[src/rtl/ram_disp_seq.sv]
// Plays RAM entries 0..num_entries-1 onto a 4-digit 7-segment display: {addr hex, hundreds, tens, units}.
// Latency: 1 fetch + 1 latch + 8 convert cycles per entry, then DWELL_CYCLES of display; no backpressure, start ignored while busy.
// Optional DISP_LOOP_EN: wrap back to entry 0 after the last SHOW instead of stopping in DONE.
module ram_disp_seq #(
   parameter int DWELL_CYCLES   = 100000000,
   parameter int REFRESH_CYCLES = 100000
) (
   input  logic       clk,
   input  logic       clr,
   input  logic       start,
   input  logic [3:0] num_entries,
   input  logic [7:0] ram_data,
   output logic [3:0] ram_addr,
   output logic [3:0] anodes,
   output logic [7:0] segments,
   output logic       busy,
   output logic       done
);

   typedef enum logic [2:0] {IDLE, FETCH, LATCH, CONVERT, SHOW, DONE} state_t;

   state_t      state, state_nx;
   logic [3:0]  num_lat;
   logic [19:0] conv_sr, conv_adj, conv_nx;
   logic [2:0]  cvt_cnt;
   logic [3:0]  dig3, dig2, dig1, dig0, dig_sel;
   logic [31:0] dwell_cnt, ref_cnt;
   logic [1:0]  scan_idx;
   logic        dwell_last, ref_last, more_entries;

   assign dwell_last   = (dwell_cnt == 32'(DWELL_CYCLES - 1));
   assign ref_last     = (ref_cnt == 32'(REFRESH_CYCLES - 1));
   assign more_entries = ((5'(ram_addr) + 5'd1) < 5'(num_lat));
   assign busy         = (state != IDLE) && (state != DONE);
   assign done         = (state == DONE);

   function automatic logic [7:0] seg_enc(input logic [3:0] d);
      case (d)
         4'h0: seg_enc = 8'h03;  4'h1: seg_enc = 8'h9F;
         4'h2: seg_enc = 8'h25;  4'h3: seg_enc = 8'h0D;
         4'h4: seg_enc = 8'h99;  4'h5: seg_enc = 8'h49;
         4'h6: seg_enc = 8'h41;  4'h7: seg_enc = 8'h1F;
         4'h8: seg_enc = 8'h01;  4'h9: seg_enc = 8'h09;
         4'hA: seg_enc = 8'h11;  4'hB: seg_enc = 8'hC1;
         4'hC: seg_enc = 8'h63;  4'hD: seg_enc = 8'h85;
         4'hE: seg_enc = 8'h61;  default: seg_enc = 8'h71;
      endcase
   endfunction

   // Shift-add-3 step: [19:16] hundreds, [15:12] tens, [11:8] units, [7:0] binary value.
   // Hundreds never exceeds 2, so the bit rotated back into [0] is always zero.
   always_comb begin
      conv_adj = conv_sr;
      if (conv_sr[11:8]  >= 4'd5) conv_adj[11:8]  = conv_sr[11:8]  + 4'd3;
      if (conv_sr[15:12] >= 4'd5) conv_adj[15:12] = conv_sr[15:12] + 4'd3;
      if (conv_sr[19:16] >= 4'd5) conv_adj[19:16] = conv_sr[19:16] + 4'd3;
      conv_nx = {conv_adj[18:0], conv_adj[19]};
   end

   always_ff @(posedge clk) begin
      if (clr) state <= IDLE;
      else     state <= state_nx;
   end

   always_comb begin
      state_nx = state;
      case (state)
         IDLE, DONE: if (start) state_nx = (num_entries == 4'd0) ? DONE : FETCH;
         FETCH:      state_nx = LATCH;
         LATCH:      state_nx = CONVERT;
         CONVERT:    if (cvt_cnt == 3'd7) state_nx = SHOW;
         SHOW: begin
            if (dwell_last) begin
               if (more_entries) state_nx = FETCH;
               else begin
`ifdef DISP_LOOP_EN
                  state_nx = FETCH;
`else
                  state_nx = DONE;
`endif
               end
            end
         end
         default:    state_nx = IDLE;
      endcase
   end

   always_ff @(posedge clk) begin
      if (clr) begin
         num_lat   <= 4'd0;
         ram_addr  <= 4'd0;
         conv_sr   <= 20'd0;
         cvt_cnt   <= 3'd0;
         dig3      <= 4'd0;
         dig2      <= 4'd0;
         dig1      <= 4'd0;
         dig0      <= 4'd0;
         dwell_cnt <= 32'd0;
         ref_cnt   <= 32'd0;
         scan_idx  <= 2'd0;
      end else begin
         case (state)
            IDLE, DONE: begin
               if (start && (num_entries != 4'd0)) begin
                  num_lat  <= num_entries;
                  ram_addr <= 4'd0;
               end
            end
            LATCH: begin
               conv_sr <= {12'd0, ram_data};
               cvt_cnt <= 3'd0;
            end
            CONVERT: begin
               conv_sr <= conv_nx;
               cvt_cnt <= cvt_cnt + 3'd1;
               if (cvt_cnt == 3'd7) begin
                  dig3 <= ram_addr;
                  dig2 <= conv_nx[19:16];
                  dig1 <= conv_nx[15:12];
                  dig0 <= conv_nx[11:8];
               end
            end
            SHOW: begin
               if (dwell_last) begin
                  dwell_cnt <= 32'd0;
                  if (more_entries) ram_addr <= ram_addr + 4'd1;
`ifdef DISP_LOOP_EN
                  else              ram_addr <= 4'd0;
`endif
               end else begin
                  dwell_cnt <= dwell_cnt + 32'd1;
               end
            end
            default: ;
         endcase

         // Scanner is parked at digit 0 while idle so playback always starts on the rightmost digit.
         if (state == IDLE) begin
            ref_cnt  <= 32'd0;
            scan_idx <= 2'd0;
         end else if (ref_last) begin
            ref_cnt  <= 32'd0;
            scan_idx <= scan_idx + 2'd1;
         end else begin
            ref_cnt  <= ref_cnt + 32'd1;
         end
      end
   end

   always_comb begin
      case (scan_idx)
         2'd0:    dig_sel = dig0;
         2'd1:    dig_sel = dig1;
         2'd2:    dig_sel = dig2;
         default: dig_sel = dig3;
      endcase
      anodes   = 4'b1111;
      segments = 8'hFF;
      if (state != IDLE) begin
         anodes   = ~(4'b0001 << scan_idx);
         segments = seg_enc(dig_sel);
      end
   end

endmodule
[config.mk]
export PLATFORM = asap7
export DESIGN_NAME = ram_disp_seq
export DESIGN_NICKNAME = d
export VERILOG_FILES = /design/src/rtl/ram_disp_seq.sv
export SDC_FILE = /design/constraint.sdc
export NUM_CORES = 1
export LEC_CHECK = 0
export BUFFER_PORTS_ARGS = -buffer_cell BUFx3_ASAP7_75t_R
export CAP_MARGIN = 20
export CORE_ASPECT_RATIO = 1.4
export CORE_MARGIN = 1.5
export CORE_UTILIZATION = 60
export CORNER = TC
export CTS_BUF_LIST = BUFx16f_ASAP7_75t_R
export CTS_CLUSTER_SIZE = 24
export DETAILED_ROUTE_END_ITERATION = 8
export GPL_TIMING_DRIVEN = 0
export PLACE_DENSITY = 0.83
export SLEW_MARGIN = 20
export SYNTH_ARGS = -nofsm -noshare
export SYNTH_HDL_FRONTEND = slang
export SYNTH_SLANG_ARGS = --single-unit
[constraint.sdc]
# times in ps, capacitances in fF
create_clock -name clk -period 480 [get_ports clk]
set_clock_uncertainty 20 [all_clocks]
set_input_delay 0 -clock clk [delete_from_list [all_inputs] [get_ports clk]]
set_output_delay 0 -clock clk [all_outputs]
set_load 0.5 [all_outputs]
==> results.cfg, run 1 <==
[status]
status = finished clean

[cells_and_area]
areaGrowthSynthToFinish_pct = 17.0
multi_input_area_um2 = 49.6
layout-drive-gt1-share = 0.394
antenna_cells = 0
layout.nets = 786
final_area_um2 = 104
seq_area_um2 = 33.8
fillers = 711
instances_no_fill = 886

[power]
p_clk_frac = 0.422
p_leak_uw = 0.104
internal_power_uw = 656
p_sw_frac = 0.270
p_sw_uw = 243
seqPwrFrac = 0.368
ir_worst_vdd_uv = 5960
p_per_area_nw_per_um2 = 8660
p_comb_frac = 0.210

[timing]
finalCritPeriodShare = 0.833
finalMaxSlewViolations = 0
finalHoldViolations = 0
finalSetupTns_ps = 0
rsz0062_at_grt = false
fin_crit_ps = 400
tightest_slew_ps = 81.4
relSlewSlack = 0.746
setup_violations = 0
fmax_mhz = 2500
final.setup.worst_slack_ps = 80.2

[placed_design]
pre_cts_ws_ps = 88.5
hpwl_mm = 1.18
portBuffers = 31
placed_area_um2 = 94.5
placed_cells = 812
gp_congestion = 0.553

[setup_path]
criticalPathCategory = reg -> out
critical_path.startpoint_type = register
worstPathArrival_ps = 380
end_kind = output port
reg2reg_setup_slack_ps = 84
crit_required_ps = 460
critPathMaxFanout = 10

[drt]
dr.pass1.iters = 6
drt_iter0_markers = 131
ant_nets = 0
totalWireLength_mm = 1.64
avgViaCountPerCell = 7.20
vias = 6380
dr_wl_m4_um = 109
routed-wl-m3_um = 914
route.detailed.drc = 0
wl_per_cell_um = 1.85
wl_m2_um = 574

[clocking]
cts_resized = 0
numCtsBuffers = 17
clk_latency_ps = 58
holdBufCountCts = 44
cts_sinks = 116
cts.clk_slew.worst_paths_ps = 10
root_buffer = BUFx16f
cts_max_level = 4
clockBufferDepth = 2
cts_tree = done
postCtsSetupRepairBufs = 0

[synthesis]
synth_fp_nets = 692
ys_warn_count = 1
syn_inst = 677
netlist_area_um2 = 88.8
avgSynthCellArea_um2 = 0.131
ys_ff_latch = 116
yosysUniqueCellTypes = 37
yosysSeqAreaShare = 0.381

[global_route]
grt_pass1_wl_mm = 2.71
grt_overflow = 0
grt_pass1_vias = 6077
grt.total_usage = 0.0870
grt_start_max_net_pins = 17

[floorplanning]
die_h_um = 17.4
boundaryPins = 33
die-area_um2 = 231
start_util = 0.616
die_w_um = 13.3
core_um2 = 144
placementRows = 52

[min_path]
worstHoldPathType = in -> reg

[job]
drv_cap = 0
-- cell type report --
| type | count | area share |
|---|---|---|
| tap | 104 | 0.0292 |
| multi-input combinational | 470 | 0.477 |
| clock inverter | 13 | 0.00702 |
| inverter | 49 | 0.0208 |
| sequential | 116 | 0.326 |
| timing repair buffer | 75 | 0.0570 |
| buffer | 41 | 0.0305 |
| tie | 1 | 0.000421 |
| clock buffer | 17 | 0.0525 |
-- critical path, stage by stage (launching register included) --
cell and delay (ps):
DFFHQNx1 55, BUFx2 39, BUFx2 39, OA211x2 40
NOR2x1 32, XNOR2x2 44, AO32x1 31, AO21x1 23
BUFx3 18
-- layout by cell type, fill, tap and decap left out, types with 17 or more instances in the layout --
| master | netlist | layout |
|---|---|---|
| AND3x1 | 38 | 38 |
| DFFHQNx1 | 116 | 116 |
| OR4x1 | 28 | 28 |
| AO21x1 | 27 | 27 |
| INVx1 | 48 | 53 |
| BUFx16f | 0 | 17 |
| AND2x2 | 58 | 58 |
| BUFx3 | 2 | 33 |
| OA211x2 | 33 | 33 |
| OR2x2 | 20 | 20 |
| XOR2x2 | 24 | 24 |
| OR3x1 | 40 | 40 |
| NAND2x1 | 57 | 57 |
| OAI21x1 | 24 | 24 |
| BUFx2 | 37 | 81 |
| NOR2x1 | 19 | 19 |
-- state kept, by name, summed over array words and instances, names as in the netlist --
register	count
conv_sr	20
num_lat	4
cvt_cnt	3
ref_cnt	32
scan_idx	2
state	3
dig1	4
ram_addr	4
dig3	4
dig0	4
dig2	4
dwell_cnt	32
-- power groups by stage --
stage	Combinational, µW	Sequential [µW]	Clock, µW
2_1_floorplan	132	336	0
3_3_place_gp	171	337	0
3_5_place_dp	174	338	0
4_1_cts	188	331	381
5_1_grt	198	332	392
6_report	189	331	379
-- metal layers --
metal / up-vias / GRT usage / share of wire
M7: - / 0 / 0
M6: 0 / 0 / 0
M5: 0 / 0.0270 / 0.023
M4: 42 / 0.0223 / 0.067
M3: 306 / 0.199 / 0.56
M2: 3468 / 0.170 / 0.35
M1: 2564 / - / -
-- through the flow --
step / util / hold slack, ps / power (µW)
after floorplan: - / -11.2 / 468
after global placement: 0.656 / 10.8 / 508
after detailed placement: 0.656 / 11.3 / 511
after CTS: 0.721 / 0.391 / 900
after global routing: 0.721 / 4.00 / 921
final: 0.721 / 4.79 / 899
-- cell families after synthesis --
group / Yosys count / synth area share
compound gates: 152 / 0.205
xor+xnor: 33 / 0.0596
fa+ha+maj: 2 / 0.00296
buf+inv: 90 / 0.0600
flops: 116 / 0.381
other cells: 1 / 0.000493
simple gates: 283 / 0.291
-- path summary, 6_finish.rpt --
kind,from,endpoint,cells past startpoint
worst max-delay path,scan_idx[0],segments[4],8
worst min-delay path,num_entries[2],state[2],5
worst max register to register,dwell_cnt[1],dwell_cnt[30],8
worst min register to register,dwell_cnt[7],dwell_cnt[7],1
-- cells in the mapped netlist --
library cell    n  area share
DFFHQNx1      116        0.38
AND2x2         58       0.057
NAND2x1        57       0.056
INVx1          48       0.024
OR3x1          40       0.039
AND3x1         38       0.037
BUFx2          37       0.030
OA211x2        33       0.043
OR4x1          28       0.032
AO21x1         27       0.027
OAI21x1        24       0.032
XOR2x2         24       0.043
OR2x2          20       0.020
NOR2x1         19       0.019
AOI211x1       14       0.028
OA21x2         14       0.016
AOI21x1        12       0.016
OAI22x1        11       0.018
XNOR2x2         9       0.016
OR5x1           8       0.011
AO221x1         7       0.011
AND4x1          5      0.0057
AO32x1          5      0.0066
AO22x1          4      0.0059
AND5x1          3      0.0039
AND3x2          2      0.0023
BUFx3           2      0.0020
BUFx6f          2      0.0033
MAJx2           2      0.0030
INVx2           1     0.00066
NAND3x1         1      0.0018
NOR3x1          1      0.0018
OA222x2         1      0.0020
OR2x4           1      0.0013
OR3x2           1      0.0011
OR5x2           1      0.0015
TIEHIx1         1     0.00049
Power figures use the tool's default switching activity.
==> run 2, diff against run 1 <==
--- a/config.mk
+++ b/config.mk
@@ -9,13 +9,13 @@
 export CAP_MARGIN = 20
 export CORE_ASPECT_RATIO = 1.4
 export CORE_MARGIN = 1.5
-export CORE_UTILIZATION = 60
+export CORE_UTILIZATION = 56
 export CORNER = TC
 export CTS_BUF_LIST = BUFx16f_ASAP7_75t_R
 export CTS_CLUSTER_SIZE = 24
 export DETAILED_ROUTE_END_ITERATION = 8
 export GPL_TIMING_DRIVEN = 0
-export PLACE_DENSITY = 0.83
+export PLACE_DENSITY = 0.82
 export SLEW_MARGIN = 20
 export SYNTH_ARGS = -nofsm -noshare
 export SYNTH_HDL_FRONTEND = slang
==> constraint.sdc (replaced) <==
# times in ps, capacitances in fF
create_clock -name clk -period 355 [get_ports clk]
set_clock_uncertainty 20 [all_clocks]
set_input_delay 0 -clock clk [delete_from_list [all_inputs] [get_ports clk]]
set_output_delay 0 -clock clk [all_outputs]
set_load 0.5 [all_outputs]
==> results.cfg, run 2 (synthesis gave the netlist of run 1 again) <==
[status]
status = finished with violations
failed_checks = negative setup slack

[cells_and_area]
fillers = 692
final_cell_mix = DFFHQNx1 (116), BUFx2 (76), BUFx3 (76), AND2x2 (57), NAND2x1 (57)
layout.nets = 833
antenna_cells = 0
multi_input_area_um2 = 49.8
instances_no_fill = 938
areaGrowthSynthToFinish_pct = 23.5
final_common_cell = DFFHQNx1
final_area_um2 = 110
seq_area_um2 = 33.8
layout-drive-gt1-share = 0.442
reg.largest.list = dwell_cnt: 32 flops, ref_cnt: 32 flops, conv_sr: 20 flops

[clocking]
cts_sinks = 116
cts_tree = done
cts_max_level = 4
root_buffer = BUFx16f
cts.clk_slew.worst_paths_ps = 11
clockBufferDepth = 2
clk_latency_ps = 60
numCtsBuffers = 17

[setup_path]
critical_path.startpoint_type = register
crit_required_ps = 380
slowest_stage = DFFHQNx1
slowest_delay_ps = 57
criticalPathCategory = reg -> reg
worstPathArrival_ps = 385
critPathMaxFanout = 7
end_kind = register
crit_family = simple AND/OR/NAND/NOR gates
critical_path_buf_inv_count = 2
crit_top_cell = OR4x1
crit_chain = OR4x1, OR4x1, OR4x1, BUFx6f, BUFx12f, OR4x1, XOR2x2, AND2x2

[global_route]
grt_pass1_vias = 6320
grt_overflow = 0
grt.total_usage = 0.0867
grt_pass1_wl_mm = 2.80
grt_start_max_net_pins = 17

[floorplanning]
start_util = 0.575
die_w_um = 13.6
core_um2 = 154
die-area_um2 = 244
die_h_um = 17.9
boundaryPins = 33
placementRows = 54

[power]
p_leak_uw = 0.117
power_uw = 1280
ir_worst_vdd_uv = 8080
p_per_area_nw_per_um2 = 11600

[placed_design]
placed_area_um2 = 94.7
gp_congestion = 0.546
hpwl_mm = 1.17
placed_cells = 816
portBuffers = 31

[timing]
rsz0062_at_grt = true
relSlewSlack = 0.772
finalCritPeriodShare = 1.01
fmax_mhz = 2780
finalSetupTns_ps = -6.65
final.setup.worst_slack_ps = -4.16
tightest_slew_ps = 72.8
finalMaxSlewViolations = 0
setup_violations = 2
fin_crit_ps = 359
finalHoldViolations = 0

[drt]
avgViaCountPerCell = 7.05
routed-wl-m3_um = 956
wl_m2_um = 620
totalWireLength_mm = 1.73
highest_layer = M5
dr_wl_m4_um = 121
vias = 6611
wl_per_cell_um = 1.85
route.detailed.drc = 0
drt_iter0_markers = 139
dr.pass1.iters = 5
ant_nets = 0

[job]
drv_cap = 0

[min_path]
worstHoldPathType = in -> reg
run 2: changes by cell type in the layout (fill, tap and decap cells not counted), moves of 2 or more:
cell / delta
BUFx16f: +2
INVx1: -7
AO21x2: +2
BUFx6f: +7
BUFx3: +43
INVx2: +5
BUFx2: -5
run 2: worst min-delay path, cell delays in order:
cell and delay, ps:
BUFx2 13, BUFx3 16, OA211x2 30, AOI21x1 16, AO21x1 25
run 2: metrics by stage:
step | hold slack, ps | worst slack (ps) | utilization
floorplan | -11.2 | -20.4 | -
global placement | 10.8 | -32.3 | 0.614
detailed placement | 12.1 | -36.2 | 0.614
CTS | 6.63 | -9.47 | 0.698
global route | 10.9 | -12.2 | 0.711
finish | 10.5 | -4.16 | 0.711
run 2: path summary, 6_finish.rpt:
path                     start       endpoint  slack, ps  depth (start not counted)
setup / recovery  dwell_cnt[1]  dwell_cnt[30]         -4                          8
hold / removal           start    ram_addr[2]         10                          5
setup reg to reg  dwell_cnt[1]  dwell_cnt[30]         -4                          8
hold reg to reg   dwell_cnt[7]   dwell_cnt[7]         34                          1
run 2: layout make-up:
| cell class | instances | share of cell area |
|---|---|---|
| buffer | 39 | 0.0320 |
| clock buffer | 19 | 0.0556 |
| clock inverter | 12 | 0.00678 |
| inverter | 49 | 0.0201 |
| multi-input combinational | 471 | 0.454 |
| sequential | 116 | 0.308 |
| tap | 108 | 0.0287 |
| tie | 1 | 0.000399 |
| timing repair buffer | 123 | 0.0935 |
run 2: power by group:
group | internal (µW) | switching [µW]
clock network | 373 | 190
registers | 431 | 12.8
logic | 132 | 137
run 2: layer usage:
layer | vias to the layer above | GRT usage
M5 | 0 | 0.0217
M3 | 326 | 0.193
M1 | 2661 | -
M7 | - | 0
M2 | 3581 | 0.177
M6 | 0 | 0
M4 | 43 | 0.0256
run 2: repair_timing:
| item | CTS | global route |
|---|---|---|
| setup buffers | 25 | 20 |
| cloned | 2 | 0 |
| hold endpoints to repair | 24 | 0 |
| hold buffers | 46 | 0 |
| gates resized for setup | 15 | 8 |
| endpoints found under the setup margin | 36 | 36 |
| pin swaps | 16 | 23 |
==> run 3, diff against run 2 <==
--- a/config.mk
+++ b/config.mk
@@ -7,15 +7,17 @@
 export LEC_CHECK = 0
 export BUFFER_PORTS_ARGS = -buffer_cell BUFx3_ASAP7_75t_R
 export CAP_MARGIN = 20
+export CELL_PAD_IN_SITES_DETAIL_PLACEMENT = 1
+export CELL_PAD_IN_SITES_GLOBAL_PLACEMENT = 1
 export CORE_ASPECT_RATIO = 1.4
 export CORE_MARGIN = 1.5
-export CORE_UTILIZATION = 56
+export CORE_UTILIZATION = 45
 export CORNER = TC
 export CTS_BUF_LIST = BUFx16f_ASAP7_75t_R
 export CTS_CLUSTER_SIZE = 24
 export DETAILED_ROUTE_END_ITERATION = 8
 export GPL_TIMING_DRIVEN = 0
-export PLACE_DENSITY = 0.82
+export PLACE_DENSITY = 0.81
 export SLEW_MARGIN = 20
 export SYNTH_ARGS = -nofsm -noshare
 export SYNTH_HDL_FRONTEND = slang
==> results.cfg, run 3 (synthesis gave the netlist of run 1 again) <==
[drt]
ant_nets = 0
route.detailed.drc = 0
drt_iter0_markers = 130
avgViaCountPerCell = 7.00
routed-wl-m3_mm = 1.10
wl_per_cell_um = 2.03
vias = 6658
dr_wl_m4_um = 102
wl_m2_um = 693
totalWireLength_mm = 1.93
dr.pass1.iters = 3

[cells_and_area]
reg.largest.list = dwell_cnt: 32 flops, ref_cnt: 32 flops, conv_sr: 20 flops
layout-drive-gt1-share = 0.441
instances_no_fill = 951
layout.nets = 832
final_cell_mix = DFFHQNx1 (116), BUFx3 (75), BUFx2 (73), AND2x2 (57), NAND2x1 (57)
final_common_cell = DFFHQNx1
antenna_cells = 0
areaGrowthSynthToFinish_pct = 25.4
fillers = 1353

[timing]
finalHoldViolations = 0
finalMaxSlewViolations = 0
final.setup.worst_slack_ps = -11.7
relSlewSlack = 0.757
fin_crit_ps = 367
fmax_mhz = 2730
rsz0062_at_grt = true
finalCritPeriodShare = 1.03
finalSetupTns_ps = -38.0
tightest_slew_ps = 77.7
setup_violations = 7

[clocking]
cts_tree = done
clk_latency_ps = 62
numCtsBuffers = 17
cts_sinks = 116
cts.clk_slew.worst_paths_ps = 11
cts_max_level = 4
root_buffer = BUFx16f
clockBufferDepth = 2

[status]
failed_checks = negative setup slack
status = finished with violations

[placed_design]
placed_cells = 830
portBuffers = 31
gp_congestion = 0.538
hpwl_mm = 1.33
pre_cts_ws_ps = -36.7

[job]
drv_cap = 0

[global_route]
grt_start_max_net_pins = 17
grt.total_usage = 0.0819
grt_overflow = 0
grt_pass1_wl_mm = 3.18
grt_pass1_vias = 6655

[floorplanning]
die-area_um2 = 292
boundaryPins = 33
die_h_um = 19.6
start_util = 0.456
core_um2 = 195
placementRows = 61
die_w_um = 14.9

[power]
p_per_area_nw_per_um2 = 12200
p_leak_uw = 0.120
power_uw = 1360
ir_worst_vdd_uv = 4470

[min_path]
worstHoldPathType = in -> reg

[setup_path]
critPathMaxFanout = 8
criticalPathCategory = reg -> reg
worstPathArrival_ps = 392
end_kind = register
critical_path.startpoint_type = register
crit_required_ps = 380
## run 3: cell count changes in the layout (fill, tap and decap cells not counted), sizes merged
cell / change
INV: -4
BUF: +3
## run 3: repair_timing
item	in CTS	in global routing
setup buffers	31	16
setup endpoints to repair	36	39
endpoints found under the hold margin	24	0
pin swaps	11	33
hold buffers	44	0
resized for setup	17	6
cloned	2	0
## run 3: layer usage
| layer | share of wire | track usage |
|---|---|---|
| M5 | 0.016 | 0.0200 |
| M2 | 0.36 | 0.159 |
| M7 | 0 | 0 |
| M6 | 0 | 0 |
| M4 | 0.053 | 0.0192 |
| M3 | 0.57 | 0.195 |
## run 3: final timing paths
kind,startpoint,to,slack (ps),cells after the start
setup reg to reg,dwell_cnt[0],dwell_cnt[30],-12,8
hold reg to reg,dwell_cnt[7],dwell_cnt[7],35,1
hold / removal,ram_data[5],conv_sr[5],10,7
setup / recovery,dwell_cnt[0],dwell_cnt[30],-12,8
## run 3: through the flow
stage	hold WS, ps	instance area (µm²)	util
detailed placement	13.5	95.1	0.488
CTS	7.15	110	0.564
global placement	11.2	95.1	0.488
finish	10.3	111	0.572
floorplan	-11.2	88.8	-
global route	9.31	111	0.572
## run 3: cell type report
| type | count | area [µm²] | share of cell area |
|---|---|---|---|
| multi-input cells | 471 | 49.8 | 0.448 |
| plain buffers | 39 | 3.57 | 0.0321 |
| clock buffers | 23 | 7.38 | 0.0663 |
| well taps | 122 | 3.56 | 0.0320 |
| clock inverters | 8 | 0.598 | 0.00537 |
| tie cells | 1 | 0.0437 | 0.000393 |
| flip-flops and latches | 116 | 33.8 | 0.304 |
| inverters | 49 | 2.19 | 0.0196 |
| repair buffers | 122 | 10.3 | 0.0927 |
## run 3: power breakdown
group          internal (µW)  switching [µW]  leakage (µW)  total (µW)
sequential               431            13.2        0.0254         444
combinational            128             138        0.0819         266
clock                    449             200        0.0124         649
## run 3: worst max-delay path: stages, from the launching register on
cell      delay, ps
DFFHQNx1         55
OR4x1            45
OR4x2            44
OR4x1            48
BUFx6f           25
BUFx12f          19
OR4x1            38
XOR2x2           35
AND2x2           19
